--- src/rtl/alu_exec_unit.sv ---
// WISC-15 execute stage: single-cycle ADD/SUB/NAND/XOR,
// bit-serial shifts, result and Z/N/V held until drained.
module alu_exec_unit #(
  parameter int WIDTH = 16
) (
  input  logic             clk,
  input  logic             rst_n,
  input  logic             in_valid,
  output logic             in_ready,
  input  logic [WIDTH-1:0] a,
  input  logic [WIDTH-1:0] b,
  input  logic [3:0]       alu_ctrl,
  output logic             out_valid,
  input  logic             out_ready,
  output logic [WIDTH-1:0] result,
  output logic             flag_z,
  output logic             flag_n,
  output logic             flag_v,
  output logic             illegal_op
);

  typedef enum logic [1:0] {
    IDLE,
    SHIFT,
    HOLD
  } state_t;

  localparam logic [3:0] OP_ADD  = 4'b0000;
  localparam logic [3:0] OP_SUB  = 4'b0001;
  localparam logic [3:0] OP_NAND = 4'b0100;
  localparam logic [3:0] OP_XOR  = 4'b1000;
  localparam logic [3:0] OP_SLL  = 4'b1100;
  localparam logic [3:0] OP_SRL  = 4'b1110;
  localparam logic [3:0] OP_SRA  = 4'b1111;

  localparam int MSB = WIDTH - 1;

  state_t           state;
  state_t           state_nxt;
  logic [3:0]       op;
  logic [3:0]       cnt;
  logic [WIDTH-1:0] sh;
  logic [WIDTH-1:0] sh_step;
  logic [WIDTH-1:0] sum;
  logic [WIDTH-1:0] dif;
  logic             accept;
  logic             is_shift;
  logic [3:0]       amt;

  assign amt = b[3:0];
  assign sum = a + b;
  assign dif = a + ~b + WIDTH'(1);

  always_comb begin
    is_shift = 1'b0;
    case (alu_ctrl)
      OP_SLL, OP_SRL, OP_SRA: is_shift = 1'b1;
      default:                is_shift = 1'b0;
    endcase
  end

  always_comb begin
    sh_step = sh;
    case (op)
      OP_SLL:  sh_step = {sh[MSB-1:0], 1'b0};
      OP_SRL:  sh_step = {1'b0, sh[MSB:1]};
      default: sh_step = {sh[MSB], sh[MSB:1]};
    endcase
  end

  always_comb begin
    in_ready  = 1'b0;
    out_valid = 1'b0;
    state_nxt = state;
    case (state)
      IDLE: in_ready = 1'b1;
      SHIFT: begin
        if (cnt == 4'd1)
          state_nxt = HOLD;
      end
      HOLD: begin
        out_valid = 1'b1;
        in_ready  = out_ready;
        if (out_ready)
          state_nxt = IDLE;
      end
      default: state_nxt = IDLE;
    endcase
    accept = in_valid & in_ready;
    // a new op overrides the drain/idle transition
    if (accept) begin
      if (is_shift && amt != 4'd0)
        state_nxt = SHIFT;
      else
        state_nxt = HOLD;
    end
  end

  always_ff @(posedge clk or negedge rst_n) begin
    if (!rst_n)
      state <= IDLE;
    else
      state <= state_nxt;
  end

  always_ff @(posedge clk or negedge rst_n) begin
    if (!rst_n) begin
      op         <= '0;
      cnt        <= '0;
      sh         <= '0;
      result     <= '0;
      flag_z     <= 1'b0;
      flag_n     <= 1'b0;
      flag_v     <= 1'b0;
      illegal_op <= 1'b0;
    end else if (accept) begin
      op <= alu_ctrl;
      case (alu_ctrl)
        OP_ADD: begin
          result     <= sum;
          flag_z     <= (sum == '0);
          flag_n     <= sum[MSB];
          flag_v     <= (a[MSB] == b[MSB]) &
                        (sum[MSB] != a[MSB]);
          illegal_op <= 1'b0;
        end
        OP_SUB: begin
          result     <= dif;
          flag_z     <= (dif == '0);
          flag_n     <= dif[MSB];
          flag_v     <= (a[MSB] != b[MSB]) &
                        (dif[MSB] != a[MSB]);
          illegal_op <= 1'b0;
        end
        OP_NAND: begin
          result     <= ~(a & b);
          flag_z     <= ((a & b) == '1);
          illegal_op <= 1'b0;
        end
        OP_XOR: begin
          result     <= a ^ b;
          flag_z     <= (a == b);
          illegal_op <= 1'b0;
        end
        OP_SLL, OP_SRL, OP_SRA: begin
          if (amt == 4'd0) begin
            result     <= a;
            flag_z     <= (a == '0);
            illegal_op <= 1'b0;
          end else begin
            sh  <= a;
            cnt <= amt;
          end
        end
        default: begin
          result     <= '0;
          illegal_op <= 1'b1;
        end
      endcase
    end else if (state == SHIFT) begin
      sh  <= sh_step;
      cnt <= cnt - 4'd1;
      if (cnt == 4'd1) begin
        result     <= sh_step;
        flag_z     <= (sh_step == '0);
        illegal_op <= 1'b0;
      end
    end
  end

endmodule

--- config.mk ---
export PLATFORM = asap7
export DESIGN_NAME = alu_exec_unit
export DESIGN_NICKNAME = d
export VERILOG_FILES = /design/src/rtl/alu_exec_unit.sv
export SDC_FILE = /design/constraint.sdc
export NUM_CORES = 1
export LEC_CHECK = 0
export ABC_AREA = 1
export BUFFER_PORTS_ARGS = -buffer_cell BUFx2_ASAP7_75t_R
export CAP_MARGIN = 0
export CORE_MARGIN = 1
export CORE_UTILIZATION = 56
export CORNER = WC
export DETAILED_ROUTE_END_ITERATION = 10
export PLACE_DENSITY = 0.85
export REMOVE_ABC_BUFFERS = 1
export SLEW_MARGIN = 20
export SYNTH_ARGS = -nofsm -noshare
export SYNTH_HDL_FRONTEND = slang
export SYNTH_SLANG_ARGS = --single-unit
--- constraint.sdc ---
# times in ps, capacitances in fF
create_clock -name clk -period 1200 [get_ports clk]
set_input_delay 240 -clock clk [delete_from_list [all_inputs] [get_ports clk]]
set_output_delay 240 -clock clk [all_outputs]
set_load 3 [all_outputs]
* Word level (Yosys, flattened, before mapping) *
Index checks and enable logic that the tools add are counted.
Widths: inputs -> output; s select.

word-level totals
  memories kept = 0
  register bits = 46
  latch bits = 0
  bits in read-only memories = 0
  input port bits = 40
  word-level logic and storage cells = 97
  output and inout bits = 22
  bits in writable memories = 0

operators by class
  multiply operators = 0
  shifts and indexed selects = 0
  eq/ne operators = 24
  bitwise logic cells = 7
  div/mod/pow operators = 0
  reductions and logical operators = 19
  add/sub/neg operators = 4
  muxes and demuxes = 34
  order comparisons = 0

operators with widths
  cell                   number
  $mux 16                8
  $pmux 16 s5            1
  $logic_not 16->1       4
  $add 16x16->16         2
  $not 16->16            2
  $pmux 16 s2            1
  $eq 4x4->1 const B     6
  $add 16x1->16 const B  1
  $and 16x16->16         1
  $eq 16x16->1           1
  $eq 16x16->1 const B   1
  $mux 4                 4
  $xor 16x16->16         1
  $mux 1                 10
  $ne 3x3->1 const B     3
  $reduce_and 3->1       3
  $eq 4x1->1 const B     2
  $logic_not 4->1        2
  $mux 2                 4
  $pmux 1 s2             4
  $ne 6x1->1 const B     1
  $pmux 2 s3             1
  $reduce_bool 2->1      3
  $pmux 1 s5             1
  16 further kinds       21

* Depth between registers and ports, before layout *
Gate-level depths: netlist of the first run.

  word-level depth = 6
  mapped depth = 14
  mapped depth without buffers = 14

* Least setup slack after synthesis of the first run *
OpenSTA, ideal clock, no wires.

  path type = input port to flip-flop
  from = input a[2]
  to = register result[10]
  library setup time = 39.3 ps
  buffers on the path = 1
  data required time = 1160.7 ps
  slack = 517.0 ps
  arrival = 643.6 ps
  cell stages on the path = 12
  path through = BUFx2 -> XNOR2x2 -> NAND2x1 -> INVx1 -> NAND2x1 -> NAND2x1 -> AO21x1 -> AOI21x1 -> XOR2x2 -> OA21x2 -> AO21x1 -> AOI22x1

between the ends
  longest elaborated chain between the ends = 4
  elaborated cells between the ends (all ways) = 5
  classes of those cells = add/sub: 3; mux: 2

RTL lines
  element               RTL line  text
  start, declared       10        input logic [WIDTH-1:0] a,
  $add 16x16->16        52        assign dif = a + ~b + WIDTH'(1);
  $add 16x1->16         52
  $pmux 16 s5 *         118       case (alu_ctrl)
  $mux 16 *             116       end else if (accept) begin
  end signal, assigned  120       result <= sum;
  end signal, assigned  128       result <= dif;
  end signal, assigned  136       result <= ~(a & b);
  end, declared         15        output logic [WIDTH-1:0] result,

Every way passes the cells marked *; elsewhere a longest branch is shown, timed or not.
A chain may end at the register's enable or synchronous reset.

* Worst setup path in the final report of the first run *
  from = input alu_ctrl[2]
  to = register result[7]

between the ends
  longest elaborated chain between the ends = 4
  elaborated cells between the ends (all ways) = 12
  classes of those cells = eq/ne: 7; mux: 2; reduce/logical: 3

RTL lines
  element                                             RTL line  text
  start, declared                                     12        input logic [3:0] alu_ctrl,
  $eq 4x4->1                                          118
  $reduce_or 3->1                                     118
  $pmux 16 s5 / $ne 3x3->1 (equally long branches)    -
  $mux 16 / $reduce_and 3->1 (equally long branches)  -

Several ways; a longest one is shown, not always the timed one.

==> metrics.txt, run 1 <==
crit end category=flop; crit path launch type=primary input; Synth area leaders=DFFASRHQNx1 21%, NOR2x1 9.1%, AO21x1 8.7%, INVx1 7.0%, OAI21x1 6.6%; Post-synth top flop=DFFASRHQNx1; Initial Utilization=between 50 and 60%; placed cell count=~900; CTS Buf Count=5; Max Buffers Root-to-Sink=2; Die W=14.1 um; Syn-to-layout area delta=9.91%; PortBufs=61; GR Overflow Total=0; Hold Startpoint=sh[0]; Max rail drop VDD=0.894 mV; drt via density=between 7 and 8; n_diodes=0; CP arrival=806 ps; Core Area=142 um2; fraction of layout instances using a drive strength above 1=24.6%; Hold Crit Class=reg -> reg; Seq/Total Area, Yosys=a little over a fifth; Resized cells post-CTS=0; Yosys reg bits=46; Worst-Margin Slew=209 ps; Crit Path Class=in -> reg; post-cts hold buffer count=0; routed length per placed instance=2.10 um; vias in the first global route=approximately 6,100; largest net degree at the start of global routing=33; Global Route Usage Sum=12.1%; Setup Skew=5.49 ps; CTS tree=done; Worst Hold Path EP=sh[0]; placed instance area=approximately 88 um2; most frequent cells in the layout=131 x INVx1, 85 x NOR2x1, 81 x AO21x1, 66 x BUFx2, 57 x NAND2x1; Nets=867; CTS Sinks=46; Layout Utilization=62.8%; WL final=about 1900 um; synthesized area=81.4 um2; Leak Pwr=roughly 840 nW; Req. time, crit path=1248 ps; final setup TNS=0 ps; crit path max fanout=22; post-synth top area cell=DFFASRHQNx1; H-tree level count=2; reg2reg start=state[1]; total number of vias=6,707; cells on worst reg2reg path=9; Avg Cell Area, Syn=0.111 um2; unique cell type count in the Yosys netlist=40; Post-CTS Setup Bufs=0; final critical-path required period=759 ps; gpl congestion=0.602; RSZ-0062 raised after global routing=false; drt first pass iters=6; fmax=roughly 1300 MHz; Hold Path Depth=1; Final Cycle Share=63.2%; Syn Inst Count=734; RR Endpoint=result[7]; HPWL after DPL=1580 um; final hold violation count=0; r2r setup slk=508 ps; ANT nets after route=0; die area=198 um2; run status=completed; num rows=44; Clock Latency Late Sink=84 ps; final cell count without fillers=around 900; ys async rst share=between 90% and 100%; Final Setup Violations=0; Max Cap Viol=0; top-area cell type share of the netlist area=between 20 and 25%; first-pass GRT wire length=3040 um; power per cell area=~2800 nW/um2; DRC viols=0; Top-Level Pins=62; cell area after layout=89.5 um2; final count of pins violating max slew=0; clock slew at reported path FFs=approximately 37 ps; root buf cell=BUFx4; Warnings, synthesis=1; most common cell after layout, fill and taps aside=INVx1; worst rel slew slack=34.6%; DR iter-0 viols=148; Die Span Y=14.1 um
## worst max-delay path, stage by stage
cell and delay, ps:
BUFx2 30, INVx1 29, AOI21x1 64, AND2x4 61
INVx1 25, OR3x1 60, OA21x2 36, AND2x2 61
INVx2 108, NOR2x1 52, AOI22x1 28
## synth_stat cells, drive strengths merged, types with 15 or more instances
cell type	n
AOI22	15
AND3	19
OA21	34
AO21	81
BUF	27
NAND2	58
AOI21	39
INV	135
XOR2	25
AND2	38
DFFASRHQN	46
NOR2	86
OAI21	46
## metal layers
layer	GRT usage [%]	routed length [um]
M2	27.8	612
M3	25.7	969
M4	2.63	283
M5	2.56	54
M6	0	0
M7	0	0
## power breakdown
part,switching [mW],internal (mW)
registers,0.0122,0.0631
clock network,0.0113,0.0125
logic,0.0879,0.0658
total,0.111,0.141
## logic make-up after synthesis
| group | count (synthesis) | share of synthesized area [%] |
|---|---|---|
| AND/OR/NAND/NOR | 238 | 27.3 |
| XOR/XNOR | 32 | 6.30 |
| adder cells (fa/ha/maj) | 5 | 0.985 |
| flip-flops | 46 | 21.4 |
| other | 1 | 0.0537 |
| AO/OA/AOI/OAI | 250 | 33.8 |
| buffers and inverters | 162 | 10.2 |
## through the flow
step | power (mW) | hold WS (ps) | setup WS, ps
3_5_place_dp | 0.230 | 83.7 | 364
3_3_place_gp | 0.228 | 83.7 | 372
4_1_cts | 0.253 | 83.2 | 453
5_1_grt | 0.263 | 85.9 | 423
2_1_floorplan | 0.200 | 79.0 | 197
6_report | 0.254 | 83.5 | 441
## flip-flops by register name (all words and copies together), names as in the netlist
name,count
flag_n,1
cnt,4
sh,16
state,2
op,4
result,16
flag_v,1
flag_z,1
illegal_op,1
## how the worst max path moves through the flow
stage                     start        end  slack, ps  cells after the start
floorplan             out_ready     cnt[2]        197                      9
global placement      out_ready  result[4]        372                     10
detailed placement    out_ready  result[4]        364                     10
CTS                 alu_ctrl[2]  result[7]        453                     11
global route          out_ready  result[7]        423                     10
finish              alu_ctrl[2]  result[7]        441                     11
## area by class of cell
type	instances	area [um2]
multi-input combinational	525	55.6
fill	854	53.0
sequential	46	17.4
inverter	135	5.96
timing repair buffer	66	4.81
tap	88	2.57
tie	46	2.01
clock buffer	8	1.04
Power figures use the tool's default switching activity.
==> run 2: changes to the inputs <==
--- a/config.mk
+++ b/config.mk
@@ -5,7 +5,7 @@
 export SDC_FILE = /design/constraint.sdc
 export NUM_CORES = 1
 export LEC_CHECK = 0
-export ABC_AREA = 1
+export ABC_AREA = 0
 export BUFFER_PORTS_ARGS = -buffer_cell BUFx2_ASAP7_75t_R
 export CAP_MARGIN = 0
 export CORE_MARGIN = 1
==> constraint.sdc (replaced) <==
# times in ps, capacitances in fF
create_clock -name clk -period 770 [get_ports clk]
set_input_delay 154 -clock clk [delete_from_list [all_inputs] [get_ports clk]]
set_output_delay 154 -clock clk [all_outputs]
set_load 3 [all_outputs]
==> run 2 against run 1 <==
  * Register-to-register slack got worse by 290 ps
  * Largest power group unchanged
  * Critical endpoint is now flag_z
  * Via count grew 5.6%
  * Flip-flop and latch count is the same
  * Clock skew is 1.9 ps higher
  * Global-route usage shrank 0.11 points
  * Largest cell class unchanged
  * Worst setup slack got worse by 270 ps
  * Synthesized cell count shrank 3.5%
==> metrics.txt, run 2 <==
run status=completed; Clock Latency Late Sink=86 ps; crit path max fanout=10; total number of vias=just over 7,000; Syn-to-layout area delta=7.82%; Initial Utilization=57.6%; Layout Utilization=62.1%; area of the multi-input gates=58.5 um2; final count of pins violating max slew=0; fmax=1670 MHz; HPWL after DPL=1590 um; final hold violation count=0; CTS Buf Count=5; FF/Latch Area=17.4 um2; Final Setup Violations=0; Die W=14.2 um; Crit Path Class=in -> reg; DRC viols=0; Final Cycle Share=77.7%; Global Route Usage Sum=~12%; n_diodes=0; GR Overflow Total=0; CTS tree=done; fraction of layout instances using a drive strength above 1=33.5%; num rows=44; layout filler cell count=768; most frequent cells in the layout=108 x AO21x1, 72 x INVx1, 67 x BUFx2, 50 x AND2x2, 50 x NAND2x1; Max Buffers Root-to-Sink=2; ANT nets after route=0; Warnings, synthesis=1; Max rail drop VDD=1.22 mV; DR iter-0 viols=212; final setup TNS=0 ps; crit end category=flop; post-cts hold buffer count=0; unique cell type count in the Yosys netlist=44; worst hold slack=between 80 and 90 ps; gpl congestion=0.634; H-tree level count=2; drt via density=8.15; clock slew at reported path FFs=between 30 and 40 ps; top-area cell type share of the netlist area=approximately a fifth; count leader, synth=AO21x1; Post-synth top cells=108 x AO21x1, 72 x INVx1, 50 x AND2x2, 50 x NAND2x1, 46 x DFFASRHQNx1; largest registers=result x16, sh x16; final critical-path required period=598 ps; post-synth top area cell=DFFASRHQNx1; Hold Crit Class=reg -> reg; Worst-Margin Slew=~220 ps; worst rel slew slack=32.0%; Yosys reg bits=46; WL final=2010 um; Seq/Total Area, Yosys=21.0%; Max Cap Viol=0; Nets=822; routed length per placed instance=2.32 um; Post-synth top flop=DFFASRHQNx1; Post-CTS Setup Bufs=0; CTS Sinks=46; Setup Skew=7.43 ps; Avg Cell Area, Syn=0.117 um2; first-pass GRT wire length=3080 um; CP arrival=655 ps; Resized cells post-CTS=0; largest net degree at the start of global routing=29; drt first pass iters=4; Syn Inst Count=708; die area=approximately 200 um2; Die Span Y=14.2 um; PortBufs=61; Req. time, crit path=826 ps; Core Area=144 um2; crit path launch type=primary input; root buf cell=BUFx4; Synth area leaders=DFFASRHQNx1 21%, AO21x1 11%, AND2x2 5.3%, NAND2x1 5.3%, XNOR2x2 5.2%; power per cell area=just under 4000 nW/um2; Leak Pwr=860 nW; most common cell after layout, fill and taps aside=AO21x1; ys async rst share=100%; RSZ-0062 raised after global routing=false; Top-Level Pins=62; synthesized area=around 83 um2; vias in the first global route=6,255
## run 2: worst paths after layout
kind / cells after the start / from / slack, ps / endpoint
max: 10 / b[0] / 172 / flag_z
min: 1 / result[15] / 82 / result[15]
max in group asynchronous: 2 / rst_n / 517 / cnt[1]
min reg2reg: 1 / result[15] / 82 / result[15]
max reg2reg: 10 / op[2] / 215 / flag_z
min in group asynchronous: 1 / rst_n / 91 / result[7]
## run 2: layout make-up
cell class | count | share of cell area (%)
tie | 46 | 2.24
timing repair buffer | 70 | 5.81
sequential | 46 | 19.5
clock buffer | 5 | 0.569
inverter | 72 | 3.51
multi-input combinational | 539 | 65.3
clock inverter | 3 | 0.277
tap | 88 | 2.86
## run 2: cells by family after synthesis
family / Yosys count / synth area share, %
other: 1 / 0.0526
adder cells (fa/ha/maj): 24 / 3.96
buffers and inverters: 122 / 8.61
flip-flops: 46 / 21.0
AO/OA/AOI/OAI: 236 / 31.9
XOR/XNOR: 40 / 7.80
AND/OR/NAND/NOR: 239 / 26.7
## run 2: layer usage
layer	global-route usage, %	wire [um]	up-vias
M3	25.3	1010	608
M6	0	0	0
M2	27.1	626	3814
M7	0	0	-
M1	-	-	2590
M4	2.77	302	71
M5	2.97	72	0
## run 2: through the flow
stage	setup WS (ps)	cells	instance area, um2	power, mW
5_1_grt	167	869	89.6	0.364
6_report	172	869	89.6	0.353
2_1_floorplan	69.7	703	81.1	0.276
3_5_place_dp	84.1	859	88.6	0.321
4_1_cts	175	867	89.4	0.350
3_3_place_gp	94.3	859	88.6	0.317
## run 2: critical path: stages
cell and delay [ps]:
BUFx2 42, AND2x2 49, FAx1 49, MAJx2 55, AO211x2 54, AND3x2 57
XNOR2x1 35, AND5x1 61, AND5x1 61, OA21x2 34
## run 2: power by group
part	total, mW	switching [mW]	internal, mW
clock network	0.0302	0.0195	0.0107
logic	0.209	0.104	0.104
registers	0.114	0.0246	0.0890
==> run 3: changes to the inputs <==
==> constraint.sdc (replaced) <==
# times in ps, capacitances in fF
create_clock -name clk -period 600 [get_ports clk]
set_input_delay 120 -clock clk [delete_from_list [all_inputs] [get_ports clk]]
set_output_delay 120 -clock clk [all_outputs]
set_load 3 [all_outputs]
==> run 3 against run 2 <==
  * Core utilization increased by 2.8 points
  * Global-route usage increased by 0.81 points
  * Power increased by 30%
  * Clock power increased by 29%
  * Worst setup slack got worse by 96 ps
==> metrics.txt, run 3 (synthesis results as in run 2) <==
Nets=871; cells on worst reg2reg path=8; final count of pins violating max slew=0; ANT nets after route=0; cell area after layout=93.7 um2; PortBufs=61; Global Route Usage Sum=about 13%; CP arrival=581 ps; CTS Buf Count=5; DRC viols=0; final hold violation count=0; vias in the first global route=between 6,000 and 7,000; largest net degree at the start of global routing=36; final cell count without fillers=918; final critical-path required period=around 520 ps; final setup TNS=0 ps; HPWL after DPL=1720 um; fraction of layout instances using a drive strength above 1=37.5%; most common cell after layout, fill and taps aside=AO21x1; first-pass GRT wire length=roughly 3300 um; Post-CTS Setup Bufs=0; total number of vias=roughly 7,300; layout filler cell count=between 700 and 800; gpl congestion=0.662; placed cell count=908; Final Setup Violations=0; n_diodes=0; Crit Path Class=reg -> reg; run status=completed; Worst-Margin Slew=approximately 150 ps; drt via density=7.92; Die Span Y=14.2 um; GR Overflow Total=0; delay-heaviest family, CP=simple AND/OR/NAND/NOR gates; Buf/Inv on CP=1; crit path launch type=flop; Flop pwr share=between 30% and 40%; H-tree level count=2; Clock Latency Late Sink=86 ps; die area=between 200 and 250 um2; Die W=~14 um; fmax=1910 MHz; drt first pass iters=4; Resized cells post-CTS=0; Switching Power=0.191 mW; RSZ-0062 raised after global routing=false; most frequent cells in the layout=108 x AO21x1, 107 x BUFx2, 72 x INVx1, 50 x AND2x2, 50 x NAND2x1; Int Pwr=0.266 mW; worst hold slack=21.9 ps; Max rail drop VDD=1.97 mV; largest registers=result x16, sh x16; crit end category=flop; Final Cycle Share=87.3%; Core Area=around 140 um2; CTS tree=done; worst rel slew slack=a little over half; power per cell area=4900 nW/um2; Worst path max stage delay=about 100 ps; Leak Pwr=between 900 and 1000 nW; Req. time, crit path=657 ps; Clock Power Share=8.5%; WL final=2110 um; routed length per placed instance=2.30 um; switching share of power=41.7%; Hold Crit Class=in -> async; placed instance area=92.5 um2; combinational fraction of design power=59.7%; DR iter-0 viols=298; Worst path slowest cell=DFFASRHQNx1; critical path, cell by cell=INVx1 > AND3x1 > AND2x2 > AND5x1 > OA22x2 > AND5x1 > OA21x2 > OA21x2; root buf cell=BUFx4; crit path max fanout=13; Max Cap Viol=0; Setup Skew=7.08 ps; Initial Utilization=between 50% and 60%; post-cts hold buffer count=0; Syn-to-layout area delta=12.7%; Worst path depth=8; Layout Utilization=64.9%; Top-Level Pins=62; num rows=44; Max Buffers Root-to-Sink=2; clock slew at reported path FFs=between 40 and 50 ps; CTS Sinks=46
## run 3: per-stage QoR
stage               total power, mW  setup slack (ps)
floorplan                     0.354             -66.3
global placement              0.414             -1.81
detailed placement            0.418             -7.25
CTS                           0.456              81.5
global route                  0.474              67.0
finish                        0.459              76.0
## run 3: area by class of cell
type                            count  area [um2]  share of cell area (%)
Multi-Input combinational cell    539        58.5                    62.4
Tap cell                           88        2.57                    2.74
Tie cell                           46        2.01                    2.15
Sequential cell                    46        17.4                    18.6
Clock inverter                      3       0.248                   0.265
Inverter                           72        3.15                    3.36
Clock buffer                        5       0.510                   0.545
Timing Repair Buffer              119        9.26                    9.88
## run 3: power by group through the flow
| stage | Combinational [mW] | Clock (mW) | Sequential [mW] |
|---|---|---|---|
| 6_report | 0.274 | 0.0389 | 0.146 |
| 3_3_place_gp | 0.267 | 0 | 0.147 |
| 3_5_place_dp | 0.271 | 0 | 0.148 |
| 5_1_grt | 0.286 | 0.0408 | 0.148 |
| 4_1_cts | 0.272 | 0.0389 | 0.146 |
| 2_1_floorplan | 0.212 | 0 | 0.142 |
## run 3: layer usage
metal  GRT usage (%)  share of wire (%)  vias to the layer above  wire length (um)
M7                 0                  0                        -                 0
M6                 0                  0                        0                 0
M5              3.22                3.6                        0                76
M4              3.07                 16                       76               345
M3              26.7                 50                      660              1060
M2              29.1                 30                     3845               629
M1                 -                  -                     2688                 -
## run 3: worst paths after layout
path	start	to	slack (ps)
max	op[2]	flag_z	76
min in group clk	out_ready	state[1]	67
min reg2reg	result[15]	result[15]	82
max reg2reg	op[2]	flag_z	76
max in group asynchronous	rst_n	result[12]	448
min	rst_n	result[15]	22
